## src/rtl/mr1_mem_arbiter.sv

```systemverilog
// Two-to-one arbiter merging MR1 fetch and load/store channels onto one memory port,
// with an in-order source-ID FIFO steering read responses. Define MR1_ARB_RR_EN for round-robin.
module mr1_mem_arbiter #(
  parameter int OUTSTANDING_MAX = 4
) (
  input  logic        clock,
  input  logic        reset,
  input  logic        instr_req_valid,
  output logic        instr_req_ready,
  input  logic [31:0] instr_req_addr,
  output logic        instr_rsp_valid,
  output logic [31:0] instr_rsp_data,
  input  logic        data_req_valid,
  output logic        data_req_ready,
  input  logic        data_req_wr,
  input  logic [31:0] data_req_addr,
  input  logic [1:0]  data_req_size,
  input  logic [31:0] data_req_data,
  output logic        data_rsp_valid,
  output logic [31:0] data_rsp_data,
  output logic        mem_req_valid,
  input  logic        mem_req_ready,
  output logic        mem_req_wr,
  output logic [31:0] mem_req_addr,
  output logic [1:0]  mem_req_size,
  output logic [31:0] mem_req_data,
  input  logic        mem_rsp_valid,
  input  logic [31:0] mem_rsp_data,
  output logic        rsp_err
);

  localparam int PW = (OUTSTANDING_MAX > 1) ? $clog2(OUTSTANDING_MAX) : 1;
  localparam int CW = $clog2(OUTSTANDING_MAX) + 1;
  localparam logic [CW-1:0] FULL_CNT = CW'(OUTSTANDING_MAX);
  localparam logic SRC_INSTR = 1'b0;
  localparam logic SRC_DATA  = 1'b1;

  logic [OUTSTANDING_MAX-1:0] fifo_q, fifo_d;
  logic [PW-1:0] wr_ptr_q, wr_ptr_d, rd_ptr_q, rd_ptr_d;
  logic [CW-1:0] count_q, count_d;
  logic lock_q, lock_d, lock_src_q, lock_src_d, rsp_err_q, rsp_err_d;
`ifdef MR1_ARB_RR_EN
  logic last_src_q, last_src_d;
`endif

  logic full, empty, instr_elig, data_elig, grant, xfer, push, pop, head;

  // Eligibility only looks at registered occupancy, so responses never reach a ready.
  always_comb begin
    full       = (count_q == FULL_CNT);
    empty      = (count_q == '0);
    instr_elig = instr_req_valid && !full;
    data_elig  = data_req_valid && (data_req_wr || !full);
  end

  always_comb begin
    grant = SRC_DATA;
    if (lock_q)
      grant = lock_src_q;
`ifdef MR1_ARB_RR_EN
    else if (instr_elig && data_elig)
      grant = ~last_src_q;
`endif
    else if (data_elig)
      grant = SRC_DATA;
    else if (instr_elig)
      grant = SRC_INSTR;
  end

  always_comb begin
    mem_req_valid   = (grant == SRC_DATA) ? data_elig : instr_elig;
    mem_req_wr      = (grant == SRC_DATA) ? data_req_wr : 1'b0;
    mem_req_addr    = (grant == SRC_DATA) ? data_req_addr : instr_req_addr;
    mem_req_size    = (grant == SRC_DATA) ? data_req_size : 2'd2;
    mem_req_data    = (grant == SRC_DATA) ? data_req_data : 32'd0;
    instr_req_ready = (grant == SRC_INSTR) && mem_req_ready && instr_elig;
    data_req_ready  = (grant == SRC_DATA) && mem_req_ready && data_elig;
    xfer            = mem_req_valid && mem_req_ready;
    push            = xfer && ((grant == SRC_INSTR) || !data_req_wr);
  end

  always_comb begin
    pop             = mem_rsp_valid && !empty;
    head            = fifo_q[rd_ptr_q];
    instr_rsp_valid = pop && (head == SRC_INSTR);
    data_rsp_valid  = pop && (head == SRC_DATA);
    instr_rsp_data  = mem_rsp_data;
    data_rsp_data   = mem_rsp_data;
    rsp_err         = rsp_err_q;
  end

  always_comb begin
    fifo_d = fifo_q;
    if (push)
      fifo_d[wr_ptr_q] = grant;
    wr_ptr_d = wr_ptr_q + PW'(push);
    rd_ptr_d = rd_ptr_q + PW'(pop);
    count_d  = count_q;
    if (push && !pop)
      count_d = count_q + CW'(1);
    else if (pop && !push)
      count_d = count_q - CW'(1);
    // A stalled request pins the grant until it completes.
    lock_d     = mem_req_valid && !mem_req_ready;
    lock_src_d = grant;
    rsp_err_d  = rsp_err_q || (mem_rsp_valid && empty);
`ifdef MR1_ARB_RR_EN
    last_src_d = xfer ? grant : last_src_q;
`endif
  end

  always_ff @(posedge clock) begin
    if (reset) begin
      wr_ptr_q   <= '0;
      rd_ptr_q   <= '0;
      count_q    <= '0;
      lock_q     <= 1'b0;
      lock_src_q <= SRC_DATA;
      rsp_err_q  <= 1'b0;
`ifdef MR1_ARB_RR_EN
      last_src_q <= SRC_DATA;
`endif
    end else begin
      wr_ptr_q   <= wr_ptr_d;
      rd_ptr_q   <= rd_ptr_d;
      count_q    <= count_d;
      lock_q     <= lock_d;
      lock_src_q <= lock_src_d;
      rsp_err_q  <= rsp_err_d;
`ifdef MR1_ARB_RR_EN
      last_src_q <= last_src_d;
`endif
    end
  end

  always_ff @(posedge clock) begin
    fifo_q <= fifo_d;
  end

endmodule

```

## config.mk

```make
export PLATFORM = asap7
export DESIGN_NAME = mr1_mem_arbiter
export DESIGN_NICKNAME = d
export VERILOG_FILES = /design/src/rtl/mr1_mem_arbiter.sv
export SDC_FILE = /design/constraint.sdc
export NUM_CORES = 1
export LEC_CHECK = 0
export ABC_AREA = 1
export BUFFER_PORTS_ARGS = -buffer_cell BUFx2_ASAP7_75t_R
export CAP_MARGIN = 20
export CORE_MARGIN = 2
export CORE_UTILIZATION = 25
export CORNER = WC
export DETAILED_ROUTE_END_ITERATION = 8
export HOLD_SLACK_MARGIN = 6.0
export PLACE_DENSITY_LB_ADDON = 0.08
export SYNTH_ARGS = -nofsm -noshare
export SYNTH_HDL_FRONTEND = slang
export SYNTH_SLANG_ARGS = --single-unit
```

## constraint.sdc

```tcl
# times in ps, capacitances in fF
create_clock -name clock -period 1054 [get_ports clock]
set_input_delay 263.5 -clock clock [delete_from_list [all_inputs] [get_ports clock]]
set_output_delay 263.5 -clock clock [all_outputs]
set_load 5 [all_outputs]
```

==> run summary, run 1 <==
WL M3 -> 310 um
Slew Limit Fails -> 0
Clock Latency Late Sink -> 66 ps
time the worst path needs with I/O delays and setup -> 898 ps
drt first pass iters -> 2
R2R Path Start -> count_q[0]
overall die area -> 205 um^2
starting density of the core -> 0.261
worst hold path class -> register to register
Leak Pwr -> 463 nW
pwr dens -> 2730 nW/um^2
CTS Sinks -> 14
remaining antenna violation count -> 0
Chip Height -> 14.3 um
Arr. time, crit path -> 635 ps
Routed M2 length -> 354 um
status -> complete, no violations
deepest clock path buffer count -> 2
r2r endpoint -> wr_ptr_q[1]
clk root buf -> BUFx2
cts hold-fix bufs -> 0
Max Freq -> 1.11 GHz
Max H-tree Level -> 1
Data required, critical path -> 791 ps
worst-path maximum fanout -> 23
Slew @ Worst Pin -> 185 ps
HP Start -> fifo_q[2]
post-cts sizing count -> 0
CP endpoint kind -> output port
#FFs+latches synth -> 14
Area Growth Syn to Fin -> 37.7%
CTS Buf Count -> 3
crit share post-route -> 0.852
normalized max-slew margin -> 0.421
CTS tree -> done
Antenna diodes -> 0
die width -> 14.3 um
largest net degree at the start of global routing -> 46
DR vias -> 2515
I/O pin cnt -> 274
R2R Setup Slk -> 539 ps
final hold violation count -> 0
Iter 0 DRT Violations -> 28
final setup violation count -> 0
vias in the first global route -> 2527
Post-Route WL -> 990 um
Placed Instance Area -> 36.2 um^2
Remaining DRCs -> 0
Post-Syn Area per Cell -> 0.0945 um^2
drt via density -> 5.43
post-DP HPWL -> 890 um
Finished Cell Area -> 36.6 um^2
max-cap violations -> 0
Clock Skew -> 6.81 ps
Mapped Cells -> 281
WL/cell -> 2.14 um
share of layout cells above drive strength 1 -> 0.704
area of the core -> 102 um^2
hold path cells -> 1
YS warnings -> 1
Clock transition at path regs -> 41 ps
VDD IR-drop max -> 0.000541 V
global route total overflow -> 0
first-pass GRT wire length -> 1470 um
library cells used by synthesis -> 21
GR Util All Layers -> 0.0563
post-synthesis net count -> 418
buffers added on ports -> 177
Rows -> 37
# Post-CTS Setup Buffers -> 0
RSZ-0062 raised after global routing -> false
Cell Area, Synth -> 26.6 um^2
CP Class -> input pin to output port
Final #Nets -> 527
Reg2Reg Depth -> 8
setup tns final -> 0 ps
Startpoint Class -> input pin
gpl congestion -> 0.510
post-synthesis sequential area ratio -> 0.154
Total Power -> 100 uW
M4 routed WL -> 139 um
Hold Path End -> fifo_q[2]
-- placed cells by master, fill, tap and decap left out --
master / count
BUFx2: 181
AND2x2: 71
AO21x1: 38
INVx1: 17
DFFHQNx1: 14
NAND2x1: 11
NOR2x1: 10
AOI21x1: 9
INVx2: 6
OAI21x1: 6
AND3x1: 5
OA21x2: 5
NAND2x2: 3
OR3x1: 3
NOR2x2: 3
OR2x2: 1
AND3x2: 1
NAND3x1: 1
XOR2x1: 1
BUFx4f: 1
BUFx5: 1
BUFx3: 1
-- per-layer routing --
layer | global-route usage | share of wire
M7 | 0 | 0
M6 | 0.00730 | 0.0091
M5 | 0.0550 | 0.18
M4 | 0.0386 | 0.14
M3 | 0.0800 | 0.31
M2 | 0.108 | 0.36
-- report_power, final --
group	internal, mW	total, mW	leakage, nW	switching (mW)
Sequential	0.0179	0.0212	40.8	0.00324
Combinational	0.0299	0.0707	417	0.0404
Clock	0.00362	0.00807	4.71	0.00444
Total	0.0514	0.100	463	0.0481
-- cells by family (layout without fill, tap and decap cells) --
kind of cell,Yosys count,count (layout),share of synthesized area
buf+inv,99,207,0.254
simple gates,109,109,0.375
compound gates,58,58,0.210
flops,14,14,0.154
xor+xnor,1,1,0.00659
-- area by class of cell --
cell class | instances | area (um^2)
repair buffers | 180 | 13.2
flip-flops and latches | 14 | 4.08
well taps | 74 | 2.16
multi-input cells | 168 | 15.7
inverters | 23 | 1.09
fillers | 582 | 65.4
clock buffers | 4 | 0.335
-- how the worst max path moves through the flow --
stage | start | endpoint
floorplan | data_req_valid | mem_req_addr[25]
global placement | data_req_valid | mem_req_addr[6]
detailed placement | data_req_valid | mem_req_addr[6]
CTS | data_req_valid | mem_req_addr[6]
global route | data_req_valid | mem_req_addr[6]
finish | data_req_valid | mem_req_addr[26]
-- registers in the layout, summed over array words and instances (netlist names) --
signal      cells
count_q         3
fifo_q          4
lock_q          1
lock_src_q      1
rd_ptr_q        2
rsp_err         1
wr_ptr_q        2
-- synth_stat cells, drive strengths merged --
cell type  count  share of area
OAI21          6          0.026
AOI21          9          0.040
OA21           5          0.019
AND3           6          0.020
AO21          38           0.13
BUF           76           0.21
NOR2          13          0.049
DFFHQN        14           0.15
XOR2           1         0.0066
NAND2         14          0.053
AND2          71           0.23
INV           23          0.041
NAND3          1         0.0060
OR2            1         0.0033
OR3            3         0.0099
-- through the flow --
stage / hold slack (ps) / setup slack [ps] / std cells / util
detailed placement: 77.8 / 147 / 459 / 0.355
global placement: 78.9 / 153 / 459 / 0.355
finish: 77.9 / 156 / 463 / 0.359
floorplan: 73.8 / 285 / 281 / -
global route: 83.8 / 129 / 463 / 0.359
CTS: 79.5 / 147 / 463 / 0.359
-- critical path, stage by stage --
cell     delay [ps]
BUFx2            27
NOR2x1           24
INVx1            25
OAI21x1          94
BUFx5            90
AND2x2           40
AO21x1           22
BUFx2            43
(Power assumes the default switching activity.)
==> inputs of run 2 (changes only) <==
- REMOVE_ABC_BUFFERS: not set -> 1
==> run summary, run 2 (synthesis results as in run 1) <==
share of layout cells above drive strength 1 -> 0.704 (unchanged)
status -> complete, no violations
clk root buf -> BUFx2
Clock Skew -> 4.37 ps (-2.44 ps)
Post-Route WL -> 1250 um (+26%)
CP endpoint kind -> output port
deepest clock path buffer count -> 2 (unchanged)
Startpoint Class -> input pin
post-DP HPWL -> 1110 um (+25%)
gpl congestion -> 0.517 (+1.2%)
vias in the first global route -> 2499 (-1.1%)
CTS Buf Count -> 3 (unchanged)
drt via density -> 5.76 (+6.1%)
fillers -> 544 (-6.5%)
Crit path largest cell delay -> 83 ps (-10 ps)
WL/cell -> 2.70 um (+26%)
worst hold path class -> register to register
Leak Pwr -> 461 nW (-0.38%)
r2r endpoint -> wr_ptr_q[1]
Remaining DRCs -> 0 (unchanged)
area of the core -> 102 um^2 (unchanged)
global route total overflow -> 0 (unchanged)
Placed Instance Area -> 36.2 um^2 (-0.12%)
normalized max-slew margin -> 0.437 (+0.0161)
most frequent cells in the layout -> BUFx2, AND2x2, AO21x1
most frequent CP cell -> BUFx2
post-cts sizing count -> 0 (unchanged)
Clock Latency Late Sink -> 63 ps (-4 ps)
Clock transition at path regs -> 41 ps (about the same)
sequential cell area -> 4.08 um^2 (unchanged)
Top Layer Used -> M7
Chip Height -> 14.3 um (unchanged)
RSZ-0062 raised after global routing -> false
Slew Limit Fails -> 0 (unchanged)
cts hold-fix bufs -> 0 (unchanged)
pwr dens -> 2730 nW/um^2 (-0.28%)
CTS Sinks -> 14 (unchanged)
Slowest-stage cell, CP -> BUFx3
leading cell type in the layout, fill and taps excluded -> BUFx2
area occupied by multi-input gates -> 15.7 um^2 (unchanged)
Largest Register -> fifo_q
crit share post-route -> 0.817 (-0.0352)
M4 routed WL -> 311 um (+120%)
Slew @ Worst Pin -> 180 ps (-5.15 ps)
I/O pin cnt -> 274 (unchanged)
VDD IR-drop max -> 0.000559 V (+3.3%)
max FFs per register -> 4 (unchanged)
Area Growth Syn to Fin -> 37.5%
Max Freq -> 1.16 GHz (+4.3%)
Rows -> 37 (unchanged)
# Post-CTS Setup Buffers -> 0 (unchanged)
first-pass GRT wire length -> 1730 um (+18%)
Arr. time, crit path -> 598 ps (-37 ps)
Antenna diodes -> 0 (unchanged)
Iter 0 DRT Violations -> 39 (+39%)
final setup violation count -> 0 (unchanged)
crit path to -> mem_req_addr[15]
R2R Setup Slk -> 609 ps (+70 ps)
Data required, critical path -> 791 ps (about the same)
Max H-tree Level -> 1 (unchanged)
Total Power -> 99.6 uW (-0.40%)
remaining antenna violation count -> 0 (unchanged)
WL M3 -> 324 um (+4.5%)
time the worst path needs with I/O delays and setup -> 861 ps (-37.1 ps)
drt first pass iters -> 2 (unchanged)
overall die area -> 205 um^2 (unchanged)
DR vias -> 2668 (+6.1%)
worst-path maximum fanout -> 34 (+48%)
final hold violation count -> 0 (unchanged)
CP Class -> input pin to output port
HP Start -> fifo_q[2]
Finished Cell Area -> 36.5 um^2 (-0.12%)
largest net degree at the start of global routing -> 35 (-24%)
setup tns final -> 0 ps (unchanged)
GR Util All Layers -> 0.0693 (+0.0129)
die width -> 14.3 um (unchanged)
buffers added on ports -> 177 (unchanged)
Final #Nets -> 527 (unchanged)
Critical Path, Cell by Cell -> BUFx2 -> NOR2x1 -> INVx1 -> OAI21x1 -> BUFx3 -> AND2x2 -> AO21x1 -> BUFx2
Routed M2 length -> 405 um (+14%)
hold path cells -> 1 (unchanged)
max-cap violations -> 0 (unchanged)
Largest regs -> fifo_q: 4 flops, count_q: 3 flops
Reg2Reg Depth -> 8 (unchanged)
R2R Path Start -> count_q[0]
CTS tree -> done
starting density of the core -> 0.261 (unchanged)
Worst Setup SP -> data_req_valid
==> run 2: cell count changes in the layout (fill, tap and decap cells not counted) <==
cell,delta
BUFx2,+1
BUFx5,-1
==> run 2: stage by stage <==
step                      setup WS [ps]  hold WS, ps   util  cells
final                               193         77.6  0.358    463
after global routing                171         83.2  0.358    463
after CTS                           188         79.7  0.358    463
after detailed placement            188         78.0  0.355    459
after global placement              190         78.9  0.355    459
after floorplan                     114         73.9      -    205
==> run 2: layout make-up <==
| type | count | area share |
|---|---|---|
| Inverter | 23 | 0.0299 |
| Sequential cell | 14 | 0.112 |
| Clock buffer | 4 | 0.00918 |
| Tap cell | 74 | 0.0591 |
| Timing Repair Buffer | 180 | 0.360 |
| Multi-Input combinational cell | 168 | 0.431 |
==> run 2: how the worst min path moves through the flow <==
stage | endpoint | slack [ps]
floorplan | fifo_q[2] | 74
global placement | fifo_q[2] | 79
detailed placement | fifo_q[2] | 78
CTS | fifo_q[2] | 80
global route | fifo_q[2] | 83
finish | fifo_q[2] | 78
==> run 2: report_power, final <==
group          switching [mW]  leakage (nW)  internal [mW]  total, mW
combinational          0.0405           415         0.0298     0.0707
clock                 0.00410          4.71        0.00362    0.00772
sequential            0.00320          40.8         0.0179     0.0211
==> run 2: worst max-delay path: cells and delay by family <==
kind	cells	cell delay, ps
compound gates	2	71
buf+inv	4	179
simple gates	2	74
==> run 2: routing by layer <==
metal / track usage / vias to the layer above
M7: 0 / -
M6: 0.0464 / 16
M5: 0.0294 / 55
M4: 0.0935 / 150
M3: 0.0824 / 280
M2: 0.122 / 1142
M1: - / 1025
==> inputs of run 3 (changes only) <==
- ABC_AREA: 1 -> 0
- clock period: 1054 -> 810 ps (I/O delays scaled with it)
==> run summary, run 3 <==
max-cap violations -> 0 (unchanged)
Data required, critical path -> 608 ps (-183 ps)
remaining antenna violation count -> 0 (unchanged)
CP Depth -> 7 (-1)
library cells used by synthesis -> 25 (+19%)
Leak Pwr -> 427 nW (-7.3%)
Largest regs -> fifo_q: 4 flops, count_q: 3 flops
R2R Path Start -> count_q[0]
crit path to -> mem_req_addr[12]
Post-Route WL -> 1300 um (+4.0%)
Clk pwr share -> 0.088 (+0.010)
post-synthesis sequential area ratio -> 0.156 (+0.00266)
overall die area -> 202 um^2 (-1.2%)
Worst Setup Slack, final -> 63.9 ps (-129 ps)
YS warnings -> 1 (unchanged)
DR vias -> 2665 (-0.11%)
leading cell type in the layout, fill and taps excluded -> BUFx2
first-pass GRT wire length -> 1720 um (-0.58%)
worst-path maximum fanout -> 68 (+100%)
Area Growth Syn to Fin -> 36.7%
Chip Height -> 14.2 um (-0.62%)
Yosys top cell area share -> 0.245 (+0.0107)
most frequent cell after synthesis -> BUFx2
pwr dens -> 2540 nW/um^2 (-6.9%)
final setup violation count -> 0 (unchanged)
# Post-CTS Setup Buffers -> 0 (unchanged)
Largest Register -> fifo_q
ys flop type -> DFFHQNx1
dpl ws -> 105 ps (-83.7 ps)
Buf/Inv on CP -> 2 (-2)
Area contributors post-synth -> AND2x2, BUFx2, DFFHQNx1
Iter 0 DRT Violations -> 36 (-7.7%)
final hold violation count -> 0 (unchanged)
Max H-tree Level -> 1 (unchanged)
Arr. time, crit path -> 544 ps (-54 ps)
cts hold-fix bufs -> 0 (unchanged)
R2R Setup Slk -> 366 ps (-243 ps)
CTS Buf Count -> 3 (unchanged)
starting density of the core -> 0.257 (-0.00307)
deepest clock path buffer count -> 2 (unchanged)
CP Class -> register to output port
area of the core -> 101 um^2 (-0.53%)
max FFs per register -> 4 (unchanged)
Cell Area, Synth -> 26.1 um^2 (-1.7%)
Total Power -> 90.6 uW (-9.0%)
Remaining DRCs -> 0 (unchanged)
global route total overflow -> 0 (unchanged)
Final #Nets -> 511 (-3.0%)
Reg2Reg Depth -> 5 (-3)
gpl congestion -> 0.566 (+9.5%)
post-cts sizing count -> 0 (unchanged)
Comb power frac -> 0.648 (-0.062)
Slowest-stage cell, CP -> DFFHQNx1
clk root buf -> BUFx2
CP top delay family -> flip-flops
Seq pwr share -> 0.263 (+0.051)
Slew Limit Fails -> 0 (unchanged)
crit share post-route -> 0.921
worst hold path class -> register to register
time the worst path needs with I/O delays and setup -> 746 ps
#FFs+latches synth -> 14 (unchanged)
WL/cell -> 2.92 um (+8.0%)
Worst Setup SP -> count_q[0]
share of layout cells above drive strength 1 -> 0.737 (+0.0322)
post-DP HPWL -> 1140 um (+2.0%)
GR Util All Layers -> 0.0720 (+0.00274)
Pint -> 52.5 uW (+2.3%)
normalized max-slew margin -> 0.373 (-0.0644)
Yosys top cell by area -> AND2x2
Switching Share -> 0.416 (-0.0643)
Post-synth top cells -> BUFx2, AND2x2, AO21x1
Clock Latency Late Sink -> 62 ps (about the same)
I/O pin cnt -> 274 (unchanged)
RSZ-0062 raised after global routing -> false
Clock transition at path regs -> 41 ps (about the same)
Slew @ Worst Pin -> 201 ps (+20.6 ps)
VDD IR-drop max -> 0.000697 V (+25%)
Crit path largest cell delay -> 128 ps (+44 ps)
vias in the first global route -> 2588 (+3.6%)
setup tns final -> 0 ps (unchanged)
buffers added on ports -> 177 (unchanged)
CP endpoint kind -> output port
Antenna diodes -> 0 (unchanged)
sw power -> 37.7 uW (-21%)
drt via density -> 5.98 (+3.7%)
Critical Path, Cell by Cell -> NAND2x2 -> OA21x2 -> AOI21x1 -> BUFx5 -> AND2x2 -> AO21x1 -> BUFx2
status -> complete, no violations
die width -> 14.2 um (-0.62%)
Clock Skew -> 5.92 ps (+1.54 ps)
CTS Sinks -> 14 (unchanged)
r2r endpoint -> lock_q
drt first pass iters -> 3 (+1)
most frequent cells in the layout -> BUFx2, AND2x2, AO21x1
fillers -> 556 (+2.2%)
CTS tree -> done
Post-Syn Area per Cell -> 0.0971 um^2 (+2.7%)
Rows -> 37 (unchanged)
Max Freq -> 1.34 GHz
Startpoint Class -> register
largest net degree at the start of global routing -> 69 (+97%)
asr flop ratio synth -> 0 (unchanged)
Mapped Cells -> 269 (-4.3%)
run 3: cell types whose count changed after synthesis, moves of 3 or more:
cell     before  now
AO21x1       38   41
NOR2x1       10    5
INVx2         6    0
AND4x1        0    4
OA211x2       0    3
OAI21x1       6    2
AOI21x1       9    5
INVx1        17   13
NAND2x1      11    5
XNOR2x2       0    4
OR2x4         0    3
run 3: final cells by class:
cell class,instances,area (um^2),share of cell area
clock buffer,3,0.219,0.00613
inverter,13,0.569,0.0159
multi-input combinational,164,15.6,0.438
sequential,14,4.08,0.114
tap,74,2.16,0.0605
timing repair buffer,178,13.0,0.365
run 3: worst min-delay path by stage:
| stage | startpoint | endpoint | slack [ps] | depth (start not counted) |
|---|---|---|---|---|
| global route | fifo_q[2] | fifo_q[2] | 84 | 1 |
| finish | fifo_q[2] | fifo_q[2] | 81 | 1 |
| detailed placement | fifo_q[2] | fifo_q[2] | 82 | 1 |
| global placement | fifo_q[2] | fifo_q[2] | 82 | 1 |
| CTS | fifo_q[2] | fifo_q[2] | 82 | 1 |
| floorplan | fifo_q[2] | fifo_q[2] | 77 | 1 |
run 3: cell families (layout without fill, tap and decap cells):
family	count (synthesis)	in the layout	share of synthesized area
flip-flops	14	14	0.156
buffers and inverters	91	194	0.245
AO/OA/AOI/OAI	55	55	0.202
XOR/XNOR	4	4	0.0246
AND/OR/NAND/NOR	105	105	0.372
run 3: power groups by stage:
stage | clock, mW | sequential [mW] | combinational [mW]
4_1_cts | 0.00823 | 0.0239 | 0.0595
3_3_place_gp | 0 | 0.0246 | 0.0593
6_report | 0.00801 | 0.0238 | 0.0587
5_1_grt | 0.00864 | 0.0241 | 0.0616
2_1_floorplan | 0 | 0.0242 | 0.0414
3_5_place_dp | 0 | 0.0246 | 0.0593
run 3: metrics by stage:
stage           util  hold WS (ps)  cells  instance area (um^2)
2_1_floorplan      -          77.4    191                  20.3
3_3_place_gp   0.350          81.7    443                  35.5
3_5_place_dp   0.350          81.7    443                  35.5
4_1_cts        0.352          81.5    446                  35.7
5_1_grt        0.352          83.9    446                  35.7
6_report       0.352          80.9    446                  35.7
run 3: per-layer routing:
layer	up-vias	share of wire	global-route usage	wire length [um]
M1	1007	-	-	-
M2	1107	0.23	0.0936	298
M3	248	0.29	0.0980	371
M4	240	0.18	0.0744	239
M5	59	0.25	0.0809	323
M6	4	0.052	0.0403	68
M7	-	0	0	0
